`config.mk`:
```
export PLATFORM = asap7
export DESIGN_NAME = rgb_fade_sequencer_flat
export DESIGN_NICKNAME = d
export VERILOG_FILES = /design/src/rtl/rgb_pkg.sv /design/src/rtl/rgb_fade_sequencer_if.sv /design/src/rtl/rgb_pwm_channel.sv /design/src/rtl/rgb_fade_sequencer.sv /design/src/flat_wrapper.sv
export SDC_FILE = /design/constraint.sdc
export NUM_CORES = 1
export LEC_CHECK = 0
export BUFFER_PORTS_ARGS = -buffer_cell BUFx2_ASAP7_75t_R
export CAP_MARGIN = 10
export CORE_MARGIN = 2
export CORE_UTILIZATION = 48
export CORNER = BC
export DETAILED_ROUTE_END_ITERATION = 10
export PLACE_DENSITY = 0.7
export SYNTH_ARGS = -nofsm -noshare
export SYNTH_HDL_FRONTEND = slang
export SYNTH_SLANG_ARGS = --single-unit
```
`constraint.sdc`:
```
# times in ps, capacitances in fF
create_clock -name clk -period 420 [get_ports clk]
set_clock_uncertainty 20 [all_clocks]
set_input_delay 21 -clock clk [delete_from_list [all_inputs] [get_ports clk]]
set_output_delay 21 -clock clk [all_outputs]
set_load 1 [all_outputs]
```
`src/rtl/rgb_pkg.sv`:
```
// Shared types and constants for the RGB fade sequencer.
package rgb_pkg;

    localparam int PWM_W = 8;

    typedef enum logic {
        IDLE = 1'b0,
        FADE = 1'b1
    } state_t;

    typedef struct packed {
        logic [PWM_W-1:0] r;
        logic [PWM_W-1:0] g;
        logic [PWM_W-1:0] b;
    } rgb_t;

endpackage

```
`src/rtl/rgb_fade_sequencer_if.sv`:
```
// Colour command handshake between host register logic and the fade sequencer.
interface rgb_fade_sequencer_if;
    import rgb_pkg::*;

    logic cmd_valid;
    logic cmd_ready;
    rgb_t cmd_rgb;

    modport master (output cmd_valid, output cmd_rgb, input cmd_ready);
    modport slave  (input cmd_valid, input cmd_rgb, output cmd_ready);

endinterface

```
`src/rtl/rgb_pwm_channel.sv`:
```
// One LED channel: current duty, single-step approach toward target and the
// registered PWM comparator.
module rgb_pwm_channel
    import rgb_pkg::*;
(
    input  logic             clk,
    input  logic             rst_n,
    input  logic             halt,
    input  logic             ce_fade,
    input  logic [PWM_W-1:0] target,
    input  logic [PWM_W-1:0] pwm_cnt,
    output logic             pwm,
    output logic [PWM_W-1:0] duty,
    output logic             at_target
);

    logic [PWM_W-1:0] duty_q, duty_d;
    logic             pwm_q, pwm_d;

    // Move one count toward the target on each fade tick; never overshoots
    always_comb begin
        duty_d = duty_q;
        if (ce_fade) begin
            if (duty_q < target) begin
                duty_d = duty_q + 1'b1;
            end else if (duty_q > target) begin
                duty_d = duty_q - 1'b1;
            end
        end
    end

    // Comparator result for the next cycle; frozen while halted
    always_comb begin
        pwm_d = pwm_q;
        if (!halt) begin
            pwm_d = (pwm_cnt < duty_q);
        end
    end

    // Duty and PWM output registers
    always_ff @(posedge clk or negedge rst_n) begin
        if (!rst_n) begin
            duty_q <= '0;
            pwm_q  <= 1'b0;
        end else begin
            duty_q <= duty_d;
            pwm_q  <= pwm_d;
        end
    end

    assign pwm       = pwm_q;
    assign duty      = duty_q;
    assign at_target = (duty_q == target);

endmodule

```
`src/rtl/rgb_fade_sequencer.sv`:
```
// Tri-colour LED fade controller: shared PWM timebase, command handshake and
// the IDLE/FADE sequencer driving three duty channels.
module rgb_fade_sequencer
    import rgb_pkg::*;
#(
    parameter int PRESCALE = 4,
    parameter int FADE_DIV = 64
)
(
    input  logic                 clk,
    input  logic                 rst_n,
    input  logic                 halt,
    rgb_fade_sequencer_if.slave  cmd,
    output logic                 pwm_r,
    output logic                 pwm_g,
    output logic                 pwm_b,
    output logic                 busy,
    output logic                 done,
    output logic [3*PWM_W-1:0]   cur_rgb
);

    localparam int              PS_W    = (PRESCALE > 1) ? $clog2(PRESCALE) : 1;
    localparam int              FD_W    = (FADE_DIV > 1) ? $clog2(FADE_DIV) : 1;
    localparam logic [PS_W-1:0] PS_LAST = PS_W'(PRESCALE - 1);
    localparam logic [FD_W-1:0] FD_LAST = FD_W'(FADE_DIV - 1);

    logic [PS_W-1:0]  presc_q, presc_d;
    logic [PWM_W-1:0] cnt_q, cnt_d;
    logic [FD_W-1:0]  fdiv_q, fdiv_d;
    state_t           state_q, state_d;
    logic             busy_q;
    rgb_t             tgt_q, tgt_d;
    logic             ce, frame_tick, fade_tick, ce_fade, xfer, all_at;
    logic [2:0]       at_tgt;
    logic [PWM_W-1:0] duty_r, duty_g, duty_b;

    assign ce         = !halt && (presc_q == PS_LAST);
    assign frame_tick = ce && (cnt_q == '1);
    assign fade_tick  = frame_tick && (fdiv_q == FD_LAST);
    assign ce_fade    = fade_tick && (state_q == FADE);

    assign cmd.cmd_ready = (state_q == IDLE) && !halt;
    assign xfer          = cmd.cmd_valid && cmd.cmd_ready;
    assign all_at        = &at_tgt;

    // Free-running timebase: prescaler -> PWM counter -> frame divider
    always_comb begin
        presc_d = presc_q;
        cnt_d   = cnt_q;
        fdiv_d  = fdiv_q;
        if (!halt) begin
            presc_d = ce ? '0 : presc_q + 1'b1;
        end
        if (ce) begin
            cnt_d = cnt_q + 1'b1;
        end
        if (frame_tick) begin
            fdiv_d = (fdiv_q == FD_LAST) ? '0 : fdiv_q + 1'b1;
        end
    end

    // Sequencer: accept a command in IDLE, finish once every channel sits on target
    always_comb begin
        state_d = state_q;
        tgt_d   = tgt_q;
        done    = 1'b0;
        case (state_q)
            IDLE: begin
                if (xfer) begin
                    state_d = FADE;
                    tgt_d   = cmd.cmd_rgb;
                end
            end
            FADE: begin
                if (all_at && !halt) begin
                    state_d = IDLE;
                    done    = 1'b1;
                end
            end
            default: state_d = IDLE;
        endcase
    end

    // Timebase, state, busy and target registers
    always_ff @(posedge clk or negedge rst_n) begin
        if (!rst_n) begin
            presc_q <= '0;
            cnt_q   <= '0;
            fdiv_q  <= '0;
            state_q <= IDLE;
            busy_q  <= 1'b0;
            tgt_q   <= '0;
        end else begin
            presc_q <= presc_d;
            cnt_q   <= cnt_d;
            fdiv_q  <= fdiv_d;
            state_q <= state_d;
            busy_q  <= (state_d == FADE);
            tgt_q   <= tgt_d;
        end
    end

    rgb_pwm_channel u_ch_r (
        .clk(clk), .rst_n(rst_n), .halt(halt), .ce_fade(ce_fade),
        .target(tgt_q.r), .pwm_cnt(cnt_q),
        .pwm(pwm_r), .duty(duty_r), .at_target(at_tgt[2])
    );

    rgb_pwm_channel u_ch_g (
        .clk(clk), .rst_n(rst_n), .halt(halt), .ce_fade(ce_fade),
        .target(tgt_q.g), .pwm_cnt(cnt_q),
        .pwm(pwm_g), .duty(duty_g), .at_target(at_tgt[1])
    );

    rgb_pwm_channel u_ch_b (
        .clk(clk), .rst_n(rst_n), .halt(halt), .ce_fade(ce_fade),
        .target(tgt_q.b), .pwm_cnt(cnt_q),
        .pwm(pwm_b), .duty(duty_b), .at_target(at_tgt[0])
    );

    assign busy    = busy_q;
    assign cur_rgb = {duty_r, duty_g, duty_b};

endmodule
```
`src/flat_wrapper.sv`:
```
// flat-port wrapper written by rule: the top's interface ports become plain ports
module rgb_fade_sequencer_flat import rgb_pkg::*;
#(
    parameter int PRESCALE = 4,
    parameter int FADE_DIV = 64
)
  (clk, rst_n, halt, pwm_r, pwm_g, pwm_b, busy, done, cur_rgb, cmd_cmd_valid, cmd_cmd_rgb, cmd_cmd_ready);
  rgb_fade_sequencer_if cmd_i ();
  input  logic clk;
  input  logic rst_n;
  input  logic halt;
  output logic pwm_r;
  output logic pwm_g;
  output logic pwm_b;
  output logic busy;
  output logic done;
  output logic [3*PWM_W-1:0] cur_rgb;
  input wire logic [$bits(cmd_i.cmd_valid)-1:0] cmd_cmd_valid;
  input wire logic [$bits(cmd_i.cmd_rgb)-1:0] cmd_cmd_rgb;
  output wire logic [$bits(cmd_i.cmd_ready)-1:0] cmd_cmd_ready;
  assign cmd_i.cmd_valid = cmd_cmd_valid;
  assign cmd_i.cmd_rgb = cmd_cmd_rgb;
  assign cmd_cmd_ready = cmd_i.cmd_ready;
  rgb_fade_sequencer #(.PRESCALE(PRESCALE), .FADE_DIV(FADE_DIV)) u_core (.clk(clk), .rst_n(rst_n), .halt(halt), .cmd(cmd_i), .pwm_r(pwm_r), .pwm_g(pwm_g), .pwm_b(pwm_b), .busy(busy), .done(done), .cur_rgb(cur_rgb));
endmodule
```
======== Yosys cells after proc, flatten, opt, wreduce, memory -nomap -nowiden ========
Cells that the tools add are included.
operators by class
  $add $sub $neg .......................... 9
  reduce and logical (&&, ||, !) cells .... 16
  bitwise gates (word level) .............. 1
  $lt $le $gt $ge ......................... 9
  equal/unequal tests ..................... 6
  divide/modulo/power cells ............... 0
  mux-type cells .......................... 13
  shift operators ......................... 0
  multiply operators ...................... 0
operator list
  kind                                               count
  < comparator 8 bit                                 6
  2-to-1 mux 8 bit                                   6
  adder 8 x 1 -> 8 bit (second input constant)       4
  equality test 8 bit                                3
  greater-than comparator 8 bit                      3
  subtractor 8 x 1 -> 8 bit (second input constant)  3
  equality test 8 bit (second input constant)        1
  AND reduction 2 bit                                4
  logical AND 1 bit                                  7
  adder 6 x 1 -> 6 bit (second input constant)       1
  equality test 6 bit (second input constant)        1
  2-to-1 mux 6 bit                                   1
  nonzero test 2 bit                                 3
  2-to-1 mux 1 bit                                   4
  AND reduction 3 bit                                1
  adder 2 x 1 -> 2 bit (second input constant)       1
  equality test 2 bit (second input constant)        1
  2-to-1 mux 2 bit                                   1
  case mux 1 bit (2 select lines)                    1
  logical NOT 1 bit                                  1
  NOT 1 bit                                          1
storage, ports and cells
  memory bits (writable) .................. 0
  memories kept ........................... 0
  bits in read-only memories .............. 0
  latch bits .............................. 0
  logic and storage cells ................. 67
  register bits ........................... 68
  output and inout bits ................... 30

======== Logic depth before layout (Yosys ltp) ========
Gate-level depths: netlist (run 1).
  depth in word-level cells ............... 6
  gate-level depth with buffers ........... 12
  gate-level depth less buffers ........... 12

======== Modules after synthesis ========
From an unflattened synthesis (run 1), not the netlist that was laid out.
unflattened totals
  cell total of the unflattened synthesis .. 505
  area, all modules ....................... 70.815 µm²
by module, submodules not included
  module              instances  area an instance (µm²)  sequential area each (µm²)  cells each
  rgb_pwm_channel     3          14.784                  3.412                       112
  rgb_fade_sequencer  1          26.463                  15.542                      169

======== Least setup slack after synthesis (run 1) ========
OpenSTA, ideal clock, no wires.
  path kind ............................... register to register
  start ................................... reg u_core.u_ch_g.duty_q[5], in the netlist u_core.u_ch_g.duty[5]
  end ..................................... reg u_core.u_ch_g.duty_q[6], in the netlist u_core.u_ch_g.duty[6]
  setup time .............................. 14.7 ps
  path slack .............................. 76.9 ps
  data required time ...................... 385.3 ps
  cell stages (with the launch flop) ...... 13
  clock period less this slack ............ 343.1 ps
  arrival ................................. 308.4 ps
  path buffers ............................ 0
  cell sequence ........................... DFFASRHQNx1 > INVx1 > AO22x1 > OR4x1 > AO221x1 > NAND2x1 > INVx2 > FAx1 > INVx1 > OR4x1 > OR3x1 > AO21x1 > XNOR2x2
between the ends
  word-level cells in the longest chain between the ends .. 3
  elaborated cells between the ends (all ways) .. 8
  classes of those cells .................. add/sub: 2; order compare: 2; mux: 2; reduce/logical: 2
RTL lines
  what                                                            line                   text
  start: declaration                                              rgb_pwm_channel.sv:17  logic [PWM_W-1:0] duty_q, duty_d;
  start signal: assignment                                        rgb_pwm_channel.sv:46  duty_q <= duty_d;
  subtractor 8 x 1 -> 8 bit (tied with other cells)               rgb_pwm_channel.sv:27  duty_d = duty_q - 1'b1;
  2-to-1 mux 8 bit / nonzero test 2 bit (equally long branches)   -
  2-to-1 mux 8 bit / AND reduction 2 bit (equally long branches)  -
Parallel ways exist; a longest one is shown, timed or not. The select of a mux whose other input is x is not followed.
A chain may end at the register's enable or synchronous reset.

======== Final worst setup path (run 1) ========
  start ................................... reg u_core.u_ch_g.duty_q[4], in the netlist u_core.u_ch_g.duty[4]
  end ..................................... reg u_core.u_ch_g.duty_q[6], in the netlist u_core.u_ch_g.duty[6]
The elaborated chain is that of the path after synthesis.

==> results of run 1 <==
-- per-layer routing --
layer,vias to the layer above,GRT usage (%),part of all wire [%]
M1,1867,-,-
M2,2736,15.2,37
M3,258,14.4,51
M4,53,2.47,8.8
M5,0,2.32,3.2
M6,0,0,0
M7,-,0,0
-- cell usage after synthesis (10+ instances only) --
library cell,n
AND2x2,19
AND4x1,12
AO21x1,36
AO22x1,10
BUFx2,13
DFFASRHQNx1,68
INVx1,51
NAND2x1,15
NOR2x1,27
OA21x2,13
OR2x2,12
OR3x1,14
OR4x1,11
XNOR2x2,37
XOR2x2,12
-- cells by family (layout without fill, tap and decap cells) --
group                      after synthesis  after routing  synth area share, %
buffers and inverters                   76            222                 6.83
xor gates and xnor gates                50             50                 12.5
AOI/OAI and AO/OA                      100            100                 18.3
other                                    1             68               0.0678
and+or+nand+nor                        136            136                 19.8
DFF                                     68             68                 40.0
adders and majority gates               11             11                 2.58
-- cells in the final DEF, fill, tap and decap left out, types with 2 or more instances in the layout --
cell type    count
OAI21x1          5
OR5x1            7
XOR2x2          12
INVx3            3
AO21x1          36
BUFx12           2
OR2x2           12
INVx1           51
OA22x2           2
OR4x1           11
AO22x1          10
MAJx2            8
AND5x1           5
AND2x2          19
DFFASRHQNx1     68
AO221x1          7
AOI221x1         2
INVx2            3
XNOR2x2         37
OR2x4            2
OA21x2          13
TIEHIx1         68
AND4x1          12
NAND2x1         15
OA211x2          9
BUFx4            9
OA31x2           3
AND3x1           9
BUFx2          152
NOR2x1          27
OR3x1           14
AOI22x1          8
FAx1             3
-- worst max-delay path by stage --
| stage | start | slack, ps | endpoint | depth (start not counted) |
|---|---|---|---|---|
| after global routing | u_core.u_ch_g.duty[4] | 39 | u_core.u_ch_g.duty[6] | 12 |
| final | u_core.u_ch_g.duty[4] | 48 | u_core.u_ch_g.duty[6] | 12 |
| after detailed placement | u_core.u_ch_g.duty[5] | 57 | u_core.u_ch_g.duty[6] | 12 |
| after global placement | u_core.u_ch_g.duty[5] | 67 | u_core.u_ch_g.duty[6] | 12 |
| after CTS | u_core.u_ch_g.duty[4] | 56 | u_core.u_ch_g.duty[6] | 12 |
| after floorplan | u_core.u_ch_g.duty[5] | 77 | u_core.u_ch_g.duty[6] | 12 |
-- metrics by stage --
| stage | instances | power [W] | utilization (%) | worst slack (ps) | cell area [um2] |
|---|---|---|---|---|---|
| 5_1_grt | 739 | 0.00115 | 62.0 | 39.1 | 80.8 |
| 4_1_cts | 738 | 0.00111 | 61.9 | 55.5 | 80.7 |
| 3_3_place_gp | 629 | 0.000863 | 55.3 | 67.0 | 72.1 |
| 2_1_floorplan | 509 | 0.000828 | - | 76.9 | 67.4 |
| 3_5_place_dp | 629 | 0.000869 | 55.3 | 57.3 | 72.1 |
| 6_report | 739 | 0.00111 | 62.0 | 48.3 | 80.8 |
-- timing repair --
item                      in CTS  in global routing
gates resized for setup        0                  0
hold endpoints to repair      29                  1
hold buffers                  94                  1
-- sequential cells by signal, summed over array words and instances (netlist names) --
name,cells
u_core.cnt_q,8
u_core.fdiv_q,6
u_core.presc_q,2
u_core.state_q,1
u_core.tgt_q,24
u_core.u_ch_b.duty,8
u_core.u_ch_b.pwm,1
u_core.u_ch_g.duty,8
u_core.u_ch_g.pwm,1
u_core.u_ch_r.duty,8
u_core.u_ch_r.pwm,1
-- power by group --
part           switching, W  leakage, nW  internal, W  total [W]
Clock             0.0000886         1.44    0.0000972   0.000186
Combinational      0.000197         34.5     0.000302   0.000500
Sequential         0.000108         7.97     0.000318   0.000426
-- critical path, stage by stage (launching register included) --
cell and delay (ps):
DFFASRHQNx1 53, INVx1 26, AO22x1 25, OR4x1 29, AO221x1 24, NAND2x1 23, INVx2 18, FAx1 31
INVx1 18, OR4x1 29, OR3x1 21, AO21x1 17, XNOR2x2 20
-- layout make-up --
cell class	count	area share, %
Tap cell	84	3.03
Inverter	54	2.98
Sequential cell	68	31.9
Timing Repair Buffer	153	13.8
Multi-Input combinational cell	297	42.4
Clock buffer	12	1.93
Tie cell	68	3.68
Clock inverter	3	0.271
==> metrics, run 1 <==
critical-path maximum fanout=7; clk buf depth=2; Startpoint Class=flop; CP Capture Type=flop; synthesized area=64.5 um2; HPWL after detailed placement=952 um; row count=42; postcts setup bufs=0; IO Port Bufs=57; Worst Path Class, Setup=flop to flop; vias per inst=6.65; I/O Pins=58; Cells after Synth=442; global-route wire length before repair=2290 um; antenna-violating nets left=0; peak supply drop=3.93 mV; H-tree Lvls=3; routed length on M4=123 um; reg2reg setup slack=between 40 and 50 ps; DR iter-0 viols=143; Slew Limit Fails=0; Synth Warn #=1; sequential area share after synthesis=40.0%; Area contributors post-synth=DFFASRHQNx1 (40%), XNOR2x2 (9.2%), AO21x1 (4.9%), NOR2x1 (3.7%), INVx1 (3.5%); Fin. Hold Viols=9; M2 wire length=517 um; GR Overflow Total=0; CTS Sinks=68; CTS tree=done; number of synthesized register bits=68; die height=between 15 and 20 um; reg2reg end=u_core.u_ch_g.duty[6]; minimum clock period=372 ps; setup TNS=0 ps; Setup Viol. Count Final=0; Min-Delay Path Class=input port to async pin; fill count=653; failing checks=negative hold slack; Avg Inst Size Synth=~0.15 um2; post-synth top area share=40.0%; WL per Instance=1.88 um; Worst R2R Start=u_core.u_ch_g.duty[4]; all-layer global routing usage=7.06%; largest net degree at the start of global routing=just under 70; Critical Path RT=434 ps; Seq. cell area=25.8 um2; period utilisation layout=88.5%; Area Overhead vs Synth=25.3%; max capacitance violation total=0; ant diodes=0; P_leak=43.9 nW; area leader, netlist=DFFASRHQNx1; Top FF cell, synth=DFFASRHQNx1; PD cells=~14,000 nW/um2; M3 WL=704 um; status=finished with violations; relative slew slack=a little under a quarter; vias in the first global route=4,661; die width=15.6 um; Vias=4,914; CTS buffer count=9; unrepaired setup endpoints after global routing=no; Post-synth ARST share=100%; area of the multi-input gates=around 34 um2; Highest Clock Rate=2.69 GHz; CTS Root Cell=BUFx4; worst reg-to-reg path cell count=12; final wirelength=roughly 1400 um; Pre-antenna DRT Iters=3; Fin Hold WS=-3.61 ps; clock slew at reported path FFs=16 ps; Initial Utilization=roughly 49%; Netlist cell types=42; full die area=243 um2; Layout Nets=682; WP data arrival=386 ps; drt drc=0; Worst-Margin Slew=245 ps; routability congestion estimate=0.578; area of the core=130 um2; Worst-Skew Late Latency=47 ps; proportion of layout cells with a drive suffix above 1=around 45%
Note: power is estimated with default switching activity, not from simulation.
==> run 2, diff against run 1 <==
Settings changed: ABC_AREA from default to 1, BUFFER_PORTS_ARGS -buffer_cell BUFx2_ASAP7_75t_R to default, DONT_BUFFER_PORTS from default to 1, PLACE_DENSITY 0.7 to 0.66.
==> run 2 against run 1 <==
Effect of this change:
- the run now ends clean
- highest routed layer unchanged
- worst hold slack better by 12 ps
- maximum frequency up 14%
- clock power down 3%
- final cell count up 19%
- register-to-register slack better by 45 ps
- count of clock-buffer cells in the layout down 2
==> metrics, run 2 <==
WL per Instance=1.94 um (was 1.88 um); CTS tree=done (unchanged); Worst Setup SP=u_core.u_ch_r.duty[5] (was u_core.u_ch_g.duty[4]); postcts setup bufs=0 (unchanged); status=finished clean (was finished with violations); design area=93.7 um2 (was 80.8 um2); Fin Hold WS=7.93 ps (was -3.61 ps); Fin. Hold Viols=0 (was 9); Post-DP Area=83.4 um2 (was 72.1 um2); die height=16.9 um (was 15.6 um); CP max-delay cell=DFFASRHQNx1 (unchanged); CP Capture Type=flop (unchanged); routability congestion estimate=0.561 (was 0.578); HPWL after detailed placement=1270 um (was 952 um); Slew Limit Fails=0 (unchanged); Seq. cell area=25.8 um2 (unchanged); Highest Clock Rate=3.06 GHz (was 2.69 GHz); Min-Delay Path Class=input port to async pin (unchanged); Post-synth ARST share=100% (unchanged); I/O Pins=58 (unchanged); unrepaired setup endpoints after global routing=no (unchanged); CTS Sinks=68 (unchanged); drt drc=0 (unchanged); Avg Inst Size Synth=0.131 um2 (was 0.146 um2); Core Util, Final=57.7% (was 62.0%); CTS buffer count=9 (unchanged); sequential area share after synthesis=32.3% (was 40.0%); clk buf depth=2 (unchanged); proportion of layout cells with a drive suffix above 1=33.0% (was 44.6%); IO Port Bufs=0 (was 57); reg2reg setup slack=93 ps (was 48 ps); PD cells=6160 nW/um2 (was 13,800 nW/um2); reg2reg end=u_core.u_ch_r.duty[4] (was u_core.u_ch_g.duty[6]); setup slack at placement=97.9 ps (was 57.3 ps); Area Overhead vs Synth=17.4% (was 25.3%); Cell Chain, Critical Path=INVx5, NAND2x1, NAND2x1, NOR2x1, NAND2x1, OAI21x1, INVx2, FAx1, NAND3x1, NAND2x1, XOR2x2, OA21x2 (was INVx1, AO22x1, OR4x1, AO221x1, NAND2x1, INVx2, FAx1, INVx1, OR4x1, OR3x1, AO21x1, XNOR2x2); all-layer global routing usage=7.44% (was 7.06%); P_leak=57.1 nW (was 43.9 nW); Worst-Margin Slew=233 ps (was 245 ps); commonest cells after routing, fill and taps aside=BUFx2 (118), INVx1 (76), NAND2x1 (73), DFFASRHQNx1 (68), TIEHIx1 (68) (was BUFx2 (152), DFFASRHQNx1 (68), TIEHIx1 (68), INVx1 (51), XNOR2x2 (37)); Top FF cell, synth=DFFASRHQNx1 (unchanged); slowest stage delay, CP=66 ps (was 53 ps); CP top delay family=simple AND/OR/NAND/NOR gates (unchanged); Worst Slack Setup Final=93.2 ps (was 48.3 ps); Vias=5,666 (was 4,914); Largest Register=u_core.tgt_q (unchanged); Initial Utilization=49.1% (was 49.4%); vias in the first global route=5,350 (was 4,661); synth cell count leaders=INVx1 (76), NAND2x1 (73), DFFASRHQNx1 (68), XOR2x2 (60), NOR2x1 (57) (was DFFASRHQNx1 (68), INVx1 (51), XNOR2x2 (37), AO21x1 (36), NOR2x1 (27)); worst reg-to-reg path cell count=12 (unchanged); Area contributors post-synth=DFFASRHQNx1 (32%), XOR2x2 (12%), NAND2x1 (8.0%), NOR2x1 (6.2%), AO21x1 (5.7%) (was DFFASRHQNx1 (40%), XNOR2x2 (9.2%), AO21x1 (4.9%), NOR2x1 (3.7%), INVx1 (3.5%)); Worst R2R Start=u_core.u_ch_r.duty[5] (was u_core.u_ch_g.duty[4]); GR Overflow Total=0 (unchanged); area of the multi-input gates=47.2 um2 (was 34.3 um2); commonest non-fill, non-tap cell in the layout=BUFx2 (unchanged); relative slew slack=27.2% (was 23.3%); die width=16.9 um (was 15.6 um); Cells after Synth=607 (was 442); final wirelength=1710 um (was 1390 um); area of the core=162 um2 (was 130 um2); Synth Warn #=1 (unchanged); antenna-violating nets left=0 (unchanged); period utilisation layout=77.8% (was 88.5%); number of synthesized register bits=68 (unchanged); critical-path maximum fanout=9 (was 7); WP data arrival=343 ps (was 386 ps); area leader, netlist=DFFASRHQNx1 (unchanged); full die area=285 um2 (was 243 um2); max FFs per register=24 (unchanged); setup TNS=0 ps (unchanged); global-route wire length before repair=2720 um (was 2290 um); Worst Path Class, Setup=flop to flop (unchanged); Layout Nets=813 (was 682); Startpoint Class=flop (unchanged); cell mode on critical path=NAND2x1; H-tree Lvls=3 (unchanged); clock slew at reported path FFs=19 ps (was 16 ps); CTS Root Cell=BUFx4 (unchanged); minimum clock period=327 ps (was 372 ps); DR iter-0 viols=75 (was 143); Setup Viol. Count Final=0 (unchanged); most frequent cell after synthesis=INVx1 (was DFFASRHQNx1); synthesized area=79.8 um2 (was 64.5 um2); peak supply drop=2.10 mV (was 3.93 mV); fill count=833 (was 653); Pre-antenna DRT Iters=4 (was 3); Worst-Skew Late Latency=48 ps (was 47 ps); row count=47 (was 42); largest net degree at the start of global routing=69 (unchanged); Netlist cell types=35 (was 42); max capacitance violation total=0 (unchanged); Crit path buffers/inverters=2 (was 3); post-synth top area share=32.3% (was 40.0%); vias per inst=6.43 (was 6.65); ant diodes=0 (unchanged); Critical Path RT=436 ps (was 434 ps)
==> run 2: changes by cell type after synthesis, sizes merged, moves of 17 or more <==
cell	previous run	this run
XOR2	12	61
AOI21	1	18
NAND2	15	80
OAI21	5	34
INV	54	97
AND3	9	33
XNOR2	38	5
NOR2	27	64
==> run 2: per-stage QoR <==
step | cells | total power, W
6_report | 881 | 0.000577
5_1_grt | 881 | 0.000595
4_1_cts | 881 | 0.000578
3_5_place_dp | 747 | 0.000378
3_3_place_gp | 747 | 0.000377
2_1_floorplan | 674 | 0.000366
==> run 2: kinds of logic (layout without fill, tap and decap cells) <==
logic type / count (synthesis) / after routing / share of synthesized area [%]
other: 1 / 68 / 0.0548
XOR/XNOR: 66 / 66 / 13.3
AND/OR/NAND/NOR: 207 / 207 / 25.7
AO/OA/AOI/OAI: 140 / 140 / 18.9
flip-flops: 68 / 68 / 32.3
adder cells (fa/ha/maj): 6 / 6 / 1.26
buffers and inverters: 119 / 232 / 8.55
==> run 2: layout make-up <==
cell class / count / share of cell area [%]
well taps: 94 / 2.92
multi-input cells: 419 / 50.3
flip-flops and latches: 68 / 27.5
repair buffers: 119 / 9.27
tie cells: 68 / 3.17
inverters: 97 / 4.98
clock buffers: 10 / 1.23
clock inverters: 6 / 0.591
==> run 2: routing by layer <==
metal | vias to the layer above | track usage, % | routed length [um]
M7 | - | 0 | 0
M6 | 0 | 0 | 0
M5 | 0 | 1.93 | 43
M4 | 44 | 2.13 | 143
M3 | 263 | 16.0 | 891
M2 | 3149 | 15.8 | 633
M1 | 2210 | - | -
==> run 2: worst max path at each step <==
stage | endpoint | slack [ps] | cells after the start
floorplan | u_core.u_ch_r.duty[4] | 116 | 12
global placement | u_core.u_ch_g.duty[4] | 104 | 12
detailed placement | u_core.u_ch_r.duty[4] | 98 | 12
CTS | u_core.u_ch_r.duty[4] | 95 | 12
global route | u_core.u_ch_r.duty[4] | 82 | 12
finish | u_core.u_ch_r.duty[4] | 93 | 12
==> run 2: power breakdown <==
group	internal, W	switching [W]
sequential	0.000207	0.0000305
combinational	0.0000815	0.0000781
clock	0.0000773	0.000102
total	0.000366	0.000211
==> run 2: timing repair <==
action,in CTS,in global routing
hold buffers,118,0
gates resized for setup,0,0
endpoints found under the hold margin,102,0
